===== src/rtl/bist_pkg.sv =====
`default_nettype none
// ============================================================================
// Module      : bist_pkg
// Description : Shared types and defaults for the ALU self-test controller:
//               FSM state encoding, default LFSR/MISR constants and the
//               response-folding helper used by the signature register.
// Revision    : 1.0 - initial release
// ============================================================================
package bist_pkg;

    // Controller states, explicitly 3 bits wide
    typedef enum logic [2:0] {
        IDLE = 3'd0,
        SEED = 3'd1,
        RUN  = 3'd2,
        CMP  = 3'd3,
        DONE = 3'd4
    } bist_state_e;

    // Default pattern generator: x^11 + x^9 + 1, seeded with 1
    localparam logic [10:0] c_LFSR_TAPS_DEFAULT = 11'h500;
    localparam logic [10:0] c_LFSR_SEED_DEFAULT = 11'h001;

    // Default signature register: x^8 + x^4 + x^3 + x^2 + 1 (x^8 implicit)
    localparam logic [7:0]  c_MISR_POLY_DEFAULT = 8'h1D;
    localparam logic [7:0]  c_MISR_SEED_DEFAULT = 8'h00;

    // Widest response vector the fold helper accepts
    localparam int          c_FOLD_MAX_W        = 32;

    // XOR-fold the low in_w bits of r into out_w-bit chunks. Bit i of the
    // response lands on bit (i mod out_w) of the result, so a short final
    // chunk is implicitly zero-extended. Bits at or above out_w are zero.
    function automatic logic [c_FOLD_MAX_W-1:0] fold_xor(
        input logic [c_FOLD_MAX_W-1:0] r,
        input int                      in_w,
        input int                      out_w
    );
        logic [c_FOLD_MAX_W-1:0] f;
        int                      k;
        f = '0;
        k = 0;
        for (int i = 0; i < c_FOLD_MAX_W; i++) begin
            if (i < in_w) begin
                f[k] = f[k] ^ r[i];
                k    = (k == out_w - 1) ? 0 : k + 1;
            end
        end
        return f;
    endfunction

endpackage
`default_nettype wire


===== src/rtl/bist_misr.sv =====
`default_nettype none
// ============================================================================
// Module      : bist_misr
// Description : Multiple-input signature register. Shifts left with
//               polynomial feedback from the MSB and XORs in the folded
//               response each enabled cycle; load restores the seed.
//               IN_W must not exceed bist_pkg::c_FOLD_MAX_W.
// Revision    : 1.0 - initial release
// ============================================================================
module bist_misr
    import bist_pkg::*;
#(
    parameter int                MISR_W    = 8,
    parameter logic [MISR_W-1:0] MISR_POLY = c_MISR_POLY_DEFAULT,
    parameter logic [MISR_W-1:0] MISR_SEED = c_MISR_SEED_DEFAULT,
    parameter int                IN_W      = 9
) (
    input  logic              clk,
    input  logic              reset,
    input  logic              load,
    input  logic              en,
    input  logic [IN_W-1:0]   din,
    output logic [MISR_W-1:0] sig
);

    logic [MISR_W-1:0] r_sig;
    logic [MISR_W-1:0] w_fold;
    logic [MISR_W-1:0] w_shift;

    assign w_fold  = MISR_W'(fold_xor(c_FOLD_MAX_W'(din), IN_W, MISR_W));
    assign w_shift = {r_sig[MISR_W-2:0], 1'b0} ^ (r_sig[MISR_W-1] ? MISR_POLY : '0);

    // Signature register: reset/load to seed, compact one response when enabled
    always_ff @(posedge clk) begin
        if (!reset) begin
            r_sig <= MISR_SEED;
        end else if (load) begin
            r_sig <= MISR_SEED;
        end else if (en) begin
            r_sig <= w_shift ^ w_fold;
        end
    end

    assign sig = r_sig;

endmodule
`default_nettype wire


===== src/rtl/bist_alu_ctrl.sv =====
`default_nettype none
// ============================================================================
// Module      : bist_alu_ctrl
// Description : ALU self-test controller. An LFSR drives operand/select
//               patterns into the combinational ALU, a MISR compacts
//               NUM_PATTERNS responses, and the final signature is compared
//               with a run-time golden value behind a start/busy/done
//               handshake.
//               Optional macro BIST_ALU_CTRL_CONTINUOUS_EN adds a
//               'continuous' input: back-to-back runs with a sticky fault.
// Revision    : 1.0 - initial release
// ============================================================================
module bist_alu_ctrl
    import bist_pkg::*;
#(
    parameter int                          DATA_W       = 4,
    parameter int                          SEL_W        = 3,
    parameter int                          MISR_W       = 8,
    parameter int                          NUM_PATTERNS = 255,
    parameter logic [2*DATA_W+SEL_W-1:0]   LFSR_TAPS    = c_LFSR_TAPS_DEFAULT,
    parameter logic [2*DATA_W+SEL_W-1:0]   LFSR_SEED    = c_LFSR_SEED_DEFAULT,
    parameter logic [MISR_W-1:0]           MISR_POLY    = c_MISR_POLY_DEFAULT,
    parameter logic [MISR_W-1:0]           MISR_SEED    = c_MISR_SEED_DEFAULT
) (
    input  logic                  clk,
    input  logic                  reset,
    input  logic                  start,
`ifdef BIST_ALU_CTRL_CONTINUOUS_EN
    input  logic                  continuous,
`endif
    input  logic [MISR_W-1:0]     golden_sig,
    output logic [DATA_W-1:0]     pat_a,
    output logic [DATA_W-1:0]     pat_b,
    output logic [SEL_W-1:0]      pat_sel,
    input  logic [2*DATA_W-1:0]   dut_out,
    input  logic                  dut_zero,
    output logic                  busy,
    output logic                  done,
    output logic                  pass,
    output logic                  fault_detected,
    output logic [MISR_W-1:0]     signature
);

    localparam int PAT_W = 2*DATA_W + SEL_W;
    localparam int RES_W = 2*DATA_W + 1;
    localparam int CNT_W = 16;

    bist_state_e        r_state;
    bist_state_e        w_state_nxt;
    logic [PAT_W-1:0]   r_lfsr;
    logic [PAT_W-1:0]   w_lfsr_nxt;
    logic [CNT_W-1:0]   r_cnt;
    logic               r_pass;
    logic               r_fault;
    logic               w_last;
    logic               w_match;
    logic [MISR_W-1:0]  w_sig;
    logic [RES_W-1:0]   w_resp;

    assign w_last  = (r_cnt == CNT_W'(NUM_PATTERNS - 1));
    assign w_match = (w_sig == golden_sig);
    assign w_resp  = {dut_zero, dut_out};

    // State register
    always_ff @(posedge clk) begin
        if (!reset) begin
            r_state <= IDLE;
        end else begin
            r_state <= w_state_nxt;
        end
    end

    // Next-state decode; start is only honoured in IDLE and DONE
    always_comb begin
        w_state_nxt = r_state;
        case (r_state)
            IDLE: if (start) w_state_nxt = SEED;
            SEED: w_state_nxt = RUN;
            RUN:  if (w_last) w_state_nxt = CMP;
            CMP:  w_state_nxt = DONE;
            DONE: begin
`ifdef BIST_ALU_CTRL_CONTINUOUS_EN
                if (start || continuous) w_state_nxt = SEED;
`else
                if (start) w_state_nxt = SEED;
`endif
            end
            default: w_state_nxt = IDLE;
        endcase
    end

    // LFSR step; an all-zero state would stall, so reseed instead
    always_comb begin
        w_lfsr_nxt = r_lfsr;
        if (r_lfsr == '0) begin
            w_lfsr_nxt = LFSR_SEED;
        end else begin
            w_lfsr_nxt = {r_lfsr[PAT_W-2:0], ^(r_lfsr & LFSR_TAPS)};
        end
    end

    // Pattern generator, pattern counter and verdict registers
    always_ff @(posedge clk) begin
        if (!reset) begin
            r_lfsr  <= LFSR_SEED;
            r_cnt   <= '0;
            r_pass  <= 1'b0;
            r_fault <= 1'b0;
        end else begin
            case (r_state)
                SEED: begin
                    r_lfsr <= LFSR_SEED;
                    r_cnt  <= '0;
                    r_pass <= 1'b0;
`ifndef BIST_ALU_CTRL_CONTINUOUS_EN
                    r_fault <= 1'b0;
`endif
                end
                RUN: begin
                    r_lfsr <= w_lfsr_nxt;
                    r_cnt  <= r_cnt + 1'b1;
                end
                CMP: begin
                    r_pass <= w_match;
`ifdef BIST_ALU_CTRL_CONTINUOUS_EN
                    // Fault accumulates across back-to-back runs
                    r_fault <= r_fault | ~w_match;
`else
                    r_fault <= ~w_match;
`endif
                end
`ifdef BIST_ALU_CTRL_CONTINUOUS_EN
                IDLE, DONE: begin
                    // A fresh single-shot start drops any accumulated fault
                    if (start && !continuous) r_fault <= 1'b0;
                end
`endif
                default: ;
            endcase
        end
    end

    bist_misr #(
        .MISR_W    (MISR_W),
        .MISR_POLY (MISR_POLY),
        .MISR_SEED (MISR_SEED),
        .IN_W      (RES_W)
    ) u_misr (
        .clk   (clk),
        .reset (reset),
        .load  (r_state == SEED),
        .en    (r_state == RUN),
        .din   (w_resp),
        .sig   (w_sig)
    );

    assign pat_a          = r_lfsr[PAT_W-1 -: DATA_W];
    assign pat_b          = r_lfsr[PAT_W-1-DATA_W -: DATA_W];
    assign pat_sel        = r_lfsr[SEL_W-1:0];
    assign busy           = (r_state == SEED) || (r_state == RUN) || (r_state == CMP);
    assign done           = (r_state == DONE);
    assign pass           = r_pass;
    assign fault_detected = r_fault;
    assign signature      = w_sig;

endmodule
`default_nettype wire

===== config.mk =====
export PLATFORM = ihp-sg13g2
export DESIGN_NAME = bist_alu_ctrl
export DESIGN_NICKNAME = d
export VERILOG_FILES = /design/src/rtl/bist_pkg.sv /design/src/rtl/bist_misr.sv /design/src/rtl/bist_alu_ctrl.sv
export SDC_FILE = /design/constraint.sdc
export NUM_CORES = 1
export LEC_CHECK = 0
export BUFFER_PORTS_ARGS = -buffer_cell sg13g2_buf_2
export CORE_UTILIZATION = 51
export CTS_CLUSTER_DIAMETER = 60
export CTS_CLUSTER_SIZE = 8
export DETAILED_ROUTE_END_ITERATION = 8
export PLACE_DENSITY_LB_ADDON = 0.25
export SLEW_MARGIN = 20
export SYNTH_ARGS = -nofsm -noshare
export SYNTH_HDL_FRONTEND = slang
export SYNTH_SLANG_ARGS = --single-unit

===== constraint.sdc =====
create_clock -name clk -period 1 [get_ports clk]
set_input_delay 0.1 -clock clk [delete_from_list [all_inputs] [get_ports clk]]
set_output_delay 0.1 -clock clk [all_outputs]
set_load 0.1 [all_outputs]

======== Word-level counts from Yosys, hierarchy flattened ========
Cells that the tools add are included.
W data, S select, Z words.
cells by class
  reduce and logical (&&, ||, !) cells .... 10
  muxes and demuxes ....................... 9
  bitwise logic cells ..................... 5
  eq/ne operators ......................... 8
  add/subtract/negate cells ............... 1
operators by type and width
  operator                 number
  $pmux W16 S2             1
  $pmux W11 S2             1
  $add A16 B1 Y16 const B  1
  $eq A16 B8 Y1 const B    1
  $xor A8 B8 Y8            2
  $pmux W3 S4              1
  $logic_not A11 Y1        1
  $mux W11                 1
  $reduce_xor A11 Y1       1
  $eq A8 B8 Y1             1
  $eq A3 B2 Y1 const B     2
  $mux W3                  2
  $mux W5                  1
  $pmux W1 S2              2
  $reduce_bool A2 Y1       2
  $reduce_or A2 Y1         2
  $eq A3 B1 Y1 const B     1
  $eq A3 B3 Y1 const B     1
  $logic_not A3 Y1         1
  $logic_or A1 B1 Y1       2
  $ne A2 B1 Y1 const B     1
  $ne A2 B2 Y1 const B     1
  $not A1 Y1               2
  $reduce_and A2 Y1        1
  $xor A1 B1 Y1            1
storage, ports and cells
  register bits ........................... 40
  input bits .............................. 20
  word-level logic and storage cells ...... 39

======== Logic depth before layout (Yosys ltp) ========
Gate-level depths: netlist of run 1.
  depth after elaboration ................. 4
  depth in mapped cells ................... 6
  gate-level depth less buffers ........... 4

======== Cells and area by module ========
From an unflattened synthesis of run 1, not the netlist that was laid out.
second synthesis, totals
  cells, all modules ...................... 250
  area total of the unflattened synthesis .. 4071.1 um^2
modules (own cells, without submodules)
  module         area each (um^2)  cells each  sequential area each (um^2)  times used
  bist_alu_ctrl  3241.9            201         1567.6                       1
  bist_misr      829.2             49          391.9                        1

======== Worst setup path after synthesis of run 1 ========
Ideal clock, no wire load.
  path type ............................... register to register
  start point ............................. register u_misr.r_sig[7], in the netlist u_misr.sig[7]
  end point ............................... register r_fault, in the netlist fault_detected
  slack ................................... -0.206 ns
  stages on the path, launching flop included .. 6
  arrival time ............................ 1.084 ns
  setup time .............................. 0.121 ns
  path buffers ............................ 1
  clock period less this slack ............ 1.206 ns
  path through ............................ dfrbpq_1 -> buf_1 -> xor2_1 -> nor4_1 -> a21oi_1 -> nand2b_1
between the ends
  word-level cells in the longest chain between the ends .. 3
ends and longest elaborated chain
  element                 RTL line              source
  start, declared         bist_misr.sv:26       logic [MISR_W-1:0] r_sig;
  start signal, assigned  bist_misr.sv:40       r_sig <= w_shift ^ w_fold;
  $eq A8 B8 Y1            bist_alu_ctrl.sv:61   assign w_match = (w_sig == golden_sig);
  $not A1 Y1              bist_alu_ctrl.sv:129  r_fault <= ~w_match;
  $pmux W1 S2             bist_alu_ctrl.sv:110  case (r_state)
  end signal, assigned    bist_alu_ctrl.sv:129
  end, declared           bist_alu_ctrl.sv:54   logic r_fault;
Every way passes these cells.
A chain may end at the register's enable or synchronous reset.

======== Worst setup path in the final report of run 1 ========
  start point ............................. register r_cnt[3]
  end point ............................... register r_cnt[9]
between the ends
  word-level cells in the longest chain between the ends .. 2
ends and longest elaborated chain
  element                 RTL line              source
  start, declared         bist_alu_ctrl.sv:52   logic [CNT_W-1:0] r_cnt;
  start signal, assigned  bist_alu_ctrl.sv:121  r_cnt <= r_cnt + 1'b1;
  $add A16 B1 Y16         bist_alu_ctrl.sv:121
  $pmux W16 S2            bist_alu_ctrl.sv:110
Every way passes these cells.

==> out/results.ini, run 1 <==
[finish]
diodes = 0
nNetsFinal = 409
final_cell_area_mm2 = 0.00551
fill_cells = 387
syn2layout_area_growth_pct = 35.4
fin_cells = 394
drive_gt1_share_pct = 27.2

[power_and_ir_drop]
ir_drop_mv = 6.97
p_leak_nw = 167
total_power_mw = 3.58
powerDensity_mw_per_mm2 = 649

[setup_path]
critPathTopFamily = simple AND/OR/NAND/NOR gates
crit_type = reg -> reg
path_depth = 5
setup.worst_path.start_class = flop
reg2reg_depth = 5
slowest_delay_ps = 190
cp.arrival_ps = 1160
endpoint_kind = flop
cp_slowest_cell = dfrbpq_2
cp_data_required_time_ps = 1110
worst-path-buf-inv = 1
worst-path-max-fanout = 6
cp_cell_sequence = nand4_1, nor4_2, buf_1, nand3_1, mux2_1

[run]
drv_cap = 0

[synth]
synth_top_area_share_pct = 48.2
yosys.cell_count.top_type = dfrbpq_1
synth_area_leader_cell = dfrbpq_1
synth_cell_types = 30
synth.area.top_cells = dfrbpq_1, nor2_1, xor2_1
seq_area_frac_synth_pct = 48.2
synthCells = 250
syn_area_mm2 = 0.00407
ys_top_cells_by_count = dfrbpq_1, nor2_1, a21oi_1, nand2_1
yosysWarnings = 1
synth-seq-cells = 40
synth-main-ff-cell = dfrbpq_1
syn_avg_cell_area_um2 = 16.3

[placement]
post-place-cells = 371
place.gp.congestion = 0.486
post-dp-hpwl_um = 6290
io_buffer_count = 42
post_dp_cell_area_mm2 = 0.00513
pre_cts_slack_ps = -72.8

[sta]
worst_pin_slew_ps = 237
drv_fanout = 0
rsz0062_at_grt = yes
max_slew_margin_pct = 90.5
finClkSkew_ps = 3.30
fmax_ghz = 0.950
finalSetupViolations = 6
fin_setup_tns_ps = -196
fin_crit_sh_pct = 105
period_needed_ps = 1050
finalMaxSlewViolations = 0
fin_ws_ps = -52.6
hold_violations = 0

[global_routing]
antenna_found_initial = 0
grt_pass1_wl_um = 12700
grt_max_degree = 9
grt-ovfl-total = 0
grt_usage_pct = 7.23
grt_pass1_vias = 2129

[floorplan]
dieArea_mm2 = 0.0155
ios = 43
start_util_pct = 52.7
rows = 23
core-area_mm2 = 0.00772
taps = 0
die_w_um = 124
die_y_um = 124

[run_status]
violations = setup timing
status = complete, but fails checks

[detailed_routing]
ant_nets = 0
routed-wl-metal4_um = 220
wl_metal3_um = 3320
first_pass_iters = 4
dr_total_vias = 2090
routedWlPerCell_um = 20.7
drcViolationCount = 0
drt_iter0_drc = 92
via_per_inst = 5.30
metal2_length_um = 4610
drt_wl_total_um = 8150
top_layer_used = Metal4

[clocking]
cts_tree = done
cts_root_buffer = buf_4
clock_sinks = 40
ctsHoldBuffers = 0
htreeDepth = 3
cts_buffers = 9
clk_latency_ps = 220
cts_buffer_depth = 2
path_clk_slew_ps = 40

[hold_path]
hold_path_class = in -> reg
min_path_cells = 3

==> flip-flops by register name, indices dropped and copies added (netlist names) <==
signal	flops
r_cnt	16
u_misr.sig	8
r_state	3
fault_detected	1
pass	1
r_lfsr	11
==> routing by layer <==
metal,up-vias,global-route usage [%]
Metal5,-,0
Metal2,904,19.3
Metal3,41,10.8
Metal4,0,0
Metal1,1145,-
==> final timing paths <==
| kind | startpoint | end | slack (ps) |
|---|---|---|---|
| max | r_cnt[3] | r_cnt[9] | -50 |
| min | start | r_state[0] | 50 |
| max reg2reg | r_cnt[3] | r_cnt[9] | -50 |
| min reg2reg | pass | pass | 290 |
==> report_power, final <==
group          switching, mW  total, mW  internal [mW]
Sequential            0.0267       2.24           2.22
Combinational          0.332      0.554          0.222
Clock                  0.369      0.777          0.408
==> cells in the final DEF, fill, tap and decap left out, drive strengths merged <==
| master | synthesis | routed |
|---|---|---|
| a21o | 2 | 2 |
| a21oi | 16 | 16 |
| a22oi | 15 | 15 |
| and2 | 9 | 9 |
| and3 | 1 | 1 |
| and4 | 2 | 2 |
| buf | 13 | 118 |
| dfrbpq | 40 | 40 |
| inv | 9 | 9 |
| mux2 | 9 | 9 |
| nand2 | 16 | 16 |
| nand2b | 4 | 4 |
| nand3 | 15 | 15 |
| nand3b | 3 | 3 |
| nand4 | 4 | 4 |
| nor2 | 35 | 35 |
| nor2b | 2 | 2 |
| nor3 | 10 | 10 |
| nor4 | 7 | 7 |
| o21ai | 10 | 10 |
| or2 | 1 | 1 |
| or3 | 1 | 1 |
| or4 | 3 | 3 |
| tiehi | 1 | 40 |
| xnor2 | 9 | 9 |
| xor2 | 13 | 13 |
==> stage by stage <==
stage	utilization, %	hold slack, ps
after floorplan	-	205
final	71.4	54.0
after detailed placement	66.4	287
after CTS	69.5	40.1
after global placement	66.4	281
after global routing	71.4	36.0
==> worst register-to-register path, delay by kind of cell, from the launching register on <==
kind                   cells  stage delay (ps)
buffers and inverters      1              170
multiplexers               1              150
AND/OR/NAND/NOR            3              430
flip-flops                 1              190
==> layout make-up <==
| class | instances | area (µm²) | area share [%] |
|---|---|---|---|
| sequential | 40 | 1990 | 36.1 |
| multi-input combinational | 187 | 1990 | 36.1 |
| timing repair buffer | 102 | 1010 | 18.3 |
| tie | 40 | 290 | 5.27 |
| clock buffer | 16 | 181 | 3.29 |
| inverter | 9 | 50.8 | 0.922 |
==> cell families (layout without fill, tap and decap cells) <==
family | after synthesis | after routing | share of synthesized area [%]
simple gates | 113 | 113 | 25.2
xor+xnor | 22 | 22 | 7.85
compound gates | 43 | 43 | 10.4
mux | 9 | 9 | 4.01
flops | 40 | 40 | 48.2
buf+inv | 22 | 127 | 4.15
other cells | 1 | 40 | 0.178
==> timing repair <==
item | in CTS | in global routing
gates resized for setup | 8 | 20
pin swaps | 5 | 9
hold endpoints to repair | 0 | 0
setup endpoints to repair | 19 | 33
setup buffers | 2 | 6
(Power assumes the default switching activity.)
==> run 2, diff against run 1 <==
--- a/config.mk
+++ b/config.mk
@@ -10,6 +10,7 @@
 export CTS_CLUSTER_DIAMETER = 60
 export CTS_CLUSTER_SIZE = 8
 export DETAILED_ROUTE_END_ITERATION = 8
+export MAX_ROUTING_LAYER = Metal4
 export PLACE_DENSITY_LB_ADDON = 0.25
 export SLEW_MARGIN = 20
 export SYNTH_ARGS = -nofsm -noshare
==> run 2 against run 1 <==
Effect of this change:
- largest power group unchanged
- worst setup slack improved by 3.4 ps
- register-to-register slack about the same
- first-iteration DRC count increased by 6.5%
- sequential cell count unchanged
- power decreased by 0.38%
- non-clock buffer count unchanged
- sequential share of layout area increased by 0.10 points
- the flow still finishes with violations (setup timing)
==> out/results.ini, run 2 (synthesized netlist as in run 1, its figures left out) <==
[sta]
finClkSkew_ps = 3.14  ; was 3.30 ps
fmax_ghz = 0.953  ; was 0.950 GHz
max_slew_margin_pct = 90.0  ; was 90.5%
finalMaxSlewViolations = 0  ; unchanged
fin_crit_sh_pct = 105  ; about the same
fin_ws_ps = -49.2  ; was -52.6 ps
worst_pin_slew_ps = 252  ; was 237 ps
hold_violations = 0  ; unchanged
finalSetupViolations = 6  ; unchanged
rsz0062_at_grt = yes  ; unchanged
drv_fanout = 0  ; unchanged
period_needed_ps = 1050  ; about the same

[hold_path]
hold_start = start  ; unchanged
min_to = r_state[0]  ; unchanged
min_path_cells = 3  ; unchanged
hold_path_class = in -> reg  ; unchanged

[setup_path]
r2r-start = r_cnt[3]  ; unchanged
worst-path-max-fanout = 6  ; unchanged
reg2reg_slack_ps = -50  ; about the same
reg2reg_depth = 5  ; unchanged
cp.arrival_ps = 1160  ; about the same
endpoint_kind = flop  ; unchanged
regToRegEndpoint = r_cnt[9]  ; unchanged
setup.worst_path.start_class = flop  ; unchanged
cp_data_required_time_ps = 1110  ; about the same
crit_type = reg -> reg  ; unchanged

[power_and_ir_drop]
ir_drop_mv = 6.98  ; was 6.97 mV
powerDensity_mw_per_mm2 = 647  ; was 649 mW/mm²
p_leak_nw = 169  ; was 167 nW

[floorplan]
die_w_um = 124  ; unchanged
ios = 43  ; unchanged
core-area_mm2 = 0.00772  ; unchanged
dieArea_mm2 = 0.0155  ; unchanged
die_y_um = 124  ; unchanged
rows = 23  ; unchanged
start_util_pct = 52.7  ; unchanged
taps = 0  ; unchanged

[finish]
nNetsFinal = 409  ; unchanged
seqCellArea_mm2 = 0.00199  ; about the same
syn2layout_area_growth_pct = 35.2  ; was 35.4%
final_cell_mix = buf_2, buf_1, tiehi, nor2_1, dfrbpq_1  ; unchanged
largest-register = r_cnt  ; unchanged
largest_register_ffs = 16  ; unchanged
fill_cells = 386  ; was 387
drive_gt1_share_pct = 27.7  ; was 27.2%
diodes = 0  ; unchanged
final_cell_area_mm2 = 0.00550  ; was 0.00551 mm²
mostFrequentLayoutCell = buf_2  ; unchanged
fin_util_pct = 71.3  ; was 71.4%
multi_input_area_mm2 = 0.00198  ; was 0.00199 mm²

[clocking]
cts_buffers = 9  ; unchanged
clock_sinks = 40  ; unchanged
ctsHoldBuffers = 0  ; unchanged
cts_tree = done  ; unchanged
cts_buffer_depth = 2  ; unchanged
path_clk_slew_ps = 40  ; about the same
clk_latency_ps = 220  ; about the same
htreeDepth = 3  ; unchanged
cts_root_buffer = buf_4  ; unchanged

[placement]
post-dp-hpwl_um = 6290  ; unchanged
post_dp_cell_area_mm2 = 0.00513  ; unchanged
io_buffer_count = 42  ; unchanged
place.gp.congestion = 0.599  ; was 0.486

[detailed_routing]
via_per_inst = 5.27  ; was 5.30
ant_nets = 0  ; unchanged
drt_iter0_drc = 98  ; was 92
dr_total_vias = 2075  ; was 2,090
routedWlPerCell_um = 20.6  ; was 20.7 µm
drcViolationCount = 0  ; unchanged
first_pass_iters = 4  ; unchanged
drt_wl_total_um = 8140  ; was 8150 µm

[run_status]
violations = setup timing  ; unchanged
status = complete, but fails checks  ; unchanged

[global_routing]
grt_pass1_wl_um = 12700  ; about the same
grt_usage_pct = 10.1  ; was 7.23%
antenna_found_initial = 0  ; unchanged
grt-ovfl-total = 0  ; unchanged
grt_pass1_vias = 2152  ; was 2,129
grt_max_degree = 9  ; unchanged

[run]
drv_cap = 0  ; unchanged

run 2: worst max-delay path: stages (launching register included):
cell	delay, ps
dfrbpq_2	190
nand4_1	180
nor4_2	140
buf_1	160
nand3_1	110
mux2_1	150
run 2: how the worst max path moves through the flow:
stage | start | to | slack (ps) | cells past startpoint
after floorplan | r_state[1] | busy | -150 | 3
after global placement | r_cnt[3] | r_cnt[12] | -40 | 5
after detailed placement | r_cnt[3] | r_cnt[12] | -70 | 5
after CTS | r_cnt[1] | r_cnt[9] | -60 | 5
after global routing | r_cnt[3] | r_cnt[9] | -120 | 5
final | r_cnt[3] | r_cnt[9] | -50 | 5
run 2: layout make-up:
| type | instances | share of cell area, % |
|---|---|---|
| tie | 40 | 5.28 |
| clock buffer | 16 | 3.30 |
| timing repair buffer | 102 | 18.2 |
| inverter | 9 | 0.923 |
| sequential | 40 | 36.2 |
| multi-input combinational | 187 | 36.0 |
run 2: what timing repair did:
item / CTS / global route
setup endpoints to repair: 19 / 33
setup buffers: 2 / 6
resized for setup: 8 / 21
pin swaps: 5 / 6
gates cloned: 0 / 0
run 2: layer usage:
metal	global-route usage (%)	wire, µm
Metal2	18.8	4650
Metal3	11.0	3290
Metal4	0.0610	194
Metal5	-	0
run 2: power breakdown:
| part | switching, mW | internal, mW | total, mW |
|---|---|---|---|
| Combinational | 0.329 | 0.215 | 0.544 |
| Sequential | 0.0271 | 2.22 | 2.24 |
| Clock | 0.364 | 0.408 | 0.773 |
| Total | 0.720 | 2.84 | 3.56 |
run 2: stage by stage:
| stage | power [mW] | std cells | hold WS, ps | TNS [ps] | setup WS, ps |
|---|---|---|---|---|---|
| 2_1_floorplan | 2.59 | 289 | 205 | -364 | -149 |
| 3_3_place_gp | 2.76 | 371 | 281 | -96.9 | -40.2 |
| 3_5_place_dp | 2.77 | 371 | 287 | -263 | -72.8 |
| 4_1_cts | 3.56 | 389 | 40.1 | -238 | -58.6 |
| 5_1_grt | 3.70 | 394 | 38.3 | -984 | -119 |
| 6_report | 3.56 | 394 | 58.1 | -175 | -49.2 |
==> run 3, diff against run 2 <==
--- a/config.mk
+++ b/config.mk
@@ -11,7 +11,7 @@
 export CTS_CLUSTER_SIZE = 8
 export DETAILED_ROUTE_END_ITERATION = 8
 export MAX_ROUTING_LAYER = Metal4
-export PLACE_DENSITY_LB_ADDON = 0.25
+export PLACE_DENSITY = 0.86
 export SLEW_MARGIN = 20
 export SYNTH_ARGS = -nofsm -noshare
 export SYNTH_HDL_FRONTEND = slang
==> run 3 against run 2 <==
Effect of this change:
- the flow still finishes with violations (setup timing)
- first-iteration DRC count up 6.1%
- clock power up 2.7%
- worst hold slack worse by 9.2 ps
- final cell count up 1.5%
- worst setup slack worse by 63 ps
- combinational power up 3%
- sequential share of layout area down 0.43 points
- critical path depth up 1
- die area unchanged
- sequential power about the same
- count of clock-buffer cells in the layout unchanged
- critical path type unchanged
- largest cell class unchanged
- largest power group unchanged
==> out/results.ini, run 3 (synthesized netlist as in run 1, its figures left out) <==
[setup_path]
cp_cell_sequence = nand4_1, buf_2, nor4_2, buf_1, nand4_1, mux2_1  ; was nand4_1, nor4_2, buf_1, nand3_1, mux2_1
worst-path-buf-inv = 2  ; was 1
crit_type = reg -> reg  ; unchanged
setup.worst_path.start_class = flop  ; unchanged
cp_slowest_cell = dfrbpq_2  ; unchanged
cp_common_cell = nand4_1
cp_data_required_time_ps = 1120  ; was 1110 ps
endpoint_kind = flop  ; unchanged
slowest_delay_ps = 190  ; about the same
critPathTopFamily = simple AND/OR/NAND/NOR gates  ; unchanged
worst-path-max-fanout = 3  ; was 6
cp.arrival_ps = 1230  ; was 1160 ps

[finish]
final_cell_area_mm2 = 0.00556  ; was 0.00550 mm²
fin_cells = 400  ; was 394
syn2layout_area_growth_pct = 36.7  ; was 35.2%
largest_register_ffs = 16  ; unchanged
nNetsFinal = 415  ; was 409
diodes = 0  ; unchanged
drive_gt1_share_pct = 24.3  ; was 27.7%
final_cell_mix = buf_1, buf_2, tiehi, nor2_1, dfrbpq_1  ; was buf_2, buf_1, tiehi, nor2_1, dfrbpq_1
mostFrequentLayoutCell = buf_1  ; was buf_2
largest-register = r_cnt  ; unchanged

[clocking]
cts_root_buffer = buf_4  ; unchanged
clock_sinks = 40  ; unchanged
ctsHoldBuffers = 0  ; unchanged
cts_buffers = 9  ; unchanged
cts_buffer_depth = 2  ; unchanged
cts_tree = done  ; unchanged
clk_latency_ps = 230  ; was 220 ps
htreeDepth = 3  ; unchanged
path_clk_slew_ps = 50  ; was 40 ps

[run_status]
status = complete, but fails checks  ; unchanged
violations = setup timing  ; unchanged

[sta]
finalMaxSlewViolations = 0  ; unchanged
worst_pin_slew_ps = 252  ; about the same
period_needed_ps = 1110  ; was 1050 ps
finalSetupViolations = 11  ; was 6
max_slew_margin_pct = 89.9  ; was 90.0%
rsz0062_at_grt = yes  ; unchanged
fin_crit_sh_pct = 111  ; was 105%
fin_ws_ps = -112  ; was -49.2 ps
fmax_ghz = 0.900  ; was 0.953 GHz
hold_violations = 0  ; unchanged
drv_fanout = 0  ; unchanged
finClkSkew_ps = 5.32  ; was 3.14 ps

[power_and_ir_drop]
ir_drop_mv = 6.54  ; was 6.98 mV
powerDensity_mw_per_mm2 = 646  ; was 647 mW/mm²
p_leak_nw = 170  ; was 169 nW

[placement]
io_buffer_count = 42  ; unchanged
post_dp_cell_area_mm2 = 0.00516  ; was 0.00513 mm²
place.gp.congestion = 0.613  ; was 0.599
post-place-cells = 372  ; was 371
post-dp-hpwl_um = 6470  ; was 6290 µm

[floorplan]
start_util_pct = 52.7  ; unchanged
die_y_um = 124  ; unchanged
ios = 43  ; unchanged
dieArea_mm2 = 0.0155  ; unchanged
taps = 0  ; unchanged
rows = 23  ; unchanged
core-area_mm2 = 0.00772  ; unchanged
die_w_um = 124  ; unchanged

[detailed_routing]
dr_total_vias = 2178  ; was 2,075
via_per_inst = 5.45  ; was 5.27
ant_nets = 0  ; unchanged
drt_wl_total_um = 8430  ; was 8140 µm
first_pass_iters = 4  ; unchanged
routedWlPerCell_um = 21.1  ; was 20.6 µm
drcViolationCount = 0  ; unchanged
drt_iter0_drc = 104  ; was 98

[global_routing]
grt-ovfl-total = 0  ; unchanged
grt_pass1_vias = 2176  ; was 2,152
grt_pass1_wl_um = 13500  ; was 12,700 µm
grt_max_degree = 9  ; unchanged
antenna_found_initial = 0  ; unchanged
grt_usage_pct = 10.7  ; was 10.1%

[hold_path]
hold_path_class = in -> reg  ; unchanged

[run]
drv_cap = 0  ; unchanged

[run 3: changes by cell type in the layout (fill, tap and decap cells not counted), sizes merged]
cell  previous run  this run
buf            118       124
[run 3: final timing paths]
check,startpoint,end,slack (ps),depth (start not counted)
worst min register to register,pass,pass,290,2
worst max-delay path,r_cnt[1],r_cnt[12],-110,6
worst max register to register,r_cnt[1],r_cnt[12],-110,6
worst min-delay path,start,r_state[0],50,3
[run 3: power by group]
part	internal (mW)	switching, mW
logic	0.219	0.340
clock network	0.408	0.385
registers	2.22	0.0262
total	2.84	0.752
[run 3: repair_timing]
action / in CTS / in global routing
endpoints found under the setup margin: 14 / 36
pin swaps: 7 / 7
setup buffers: 3 / 9
resized for setup: 7 / 14
[run 3: cell type report]
| type | instances | area [µm²] |
|---|---|---|
| tie | 40 | 290 |
| multi-input combinational | 187 | 1980 |
| clock buffer | 16 | 181 |
| inverter | 9 | 49.0 |
| fill | 357 | 2160 |
| sequential | 40 | 1990 |
| timing repair buffer | 108 | 1070 |
[run 3: per-stage QoR]
| stage | setup TNS [ps] | setup WS, ps | hold WS (ps) | util [%] | power [mW] |
|---|---|---|---|---|---|
| after floorplan | -364 | -149 | 205 | - | 2.59 |
| after global placement | -263 | -57.4 | 280 | 66.8 | 2.76 |
| after detailed placement | -718 | -100 | 285 | 66.8 | 2.78 |
| after CTS | -427 | -69.9 | 37.6 | 70.0 | 3.58 |
| after global routing | -1930 | -203 | 43.0 | 72.1 | 3.73 |
| final | -786 | -112 | 48.9 | 72.1 | 3.60 |
[run 3: layer usage]
layer / part of all wire (%) / vias to the layer above / wire length (µm) / track usage [%]
Metal5: 0 / - / 0 / -
Metal4: 3.6 / 0 / 304 / 0
Metal3: 40 / 49 / 3350 / 10.8
Metal2: 57 / 971 / 4780 / 21.4
Metal1: - / 1158 / - / -
[run 3: tightest hold or removal path, cell delays in order]
cell     delay, ps
buf_2           60
nand2_1         40
a21oi_1         50
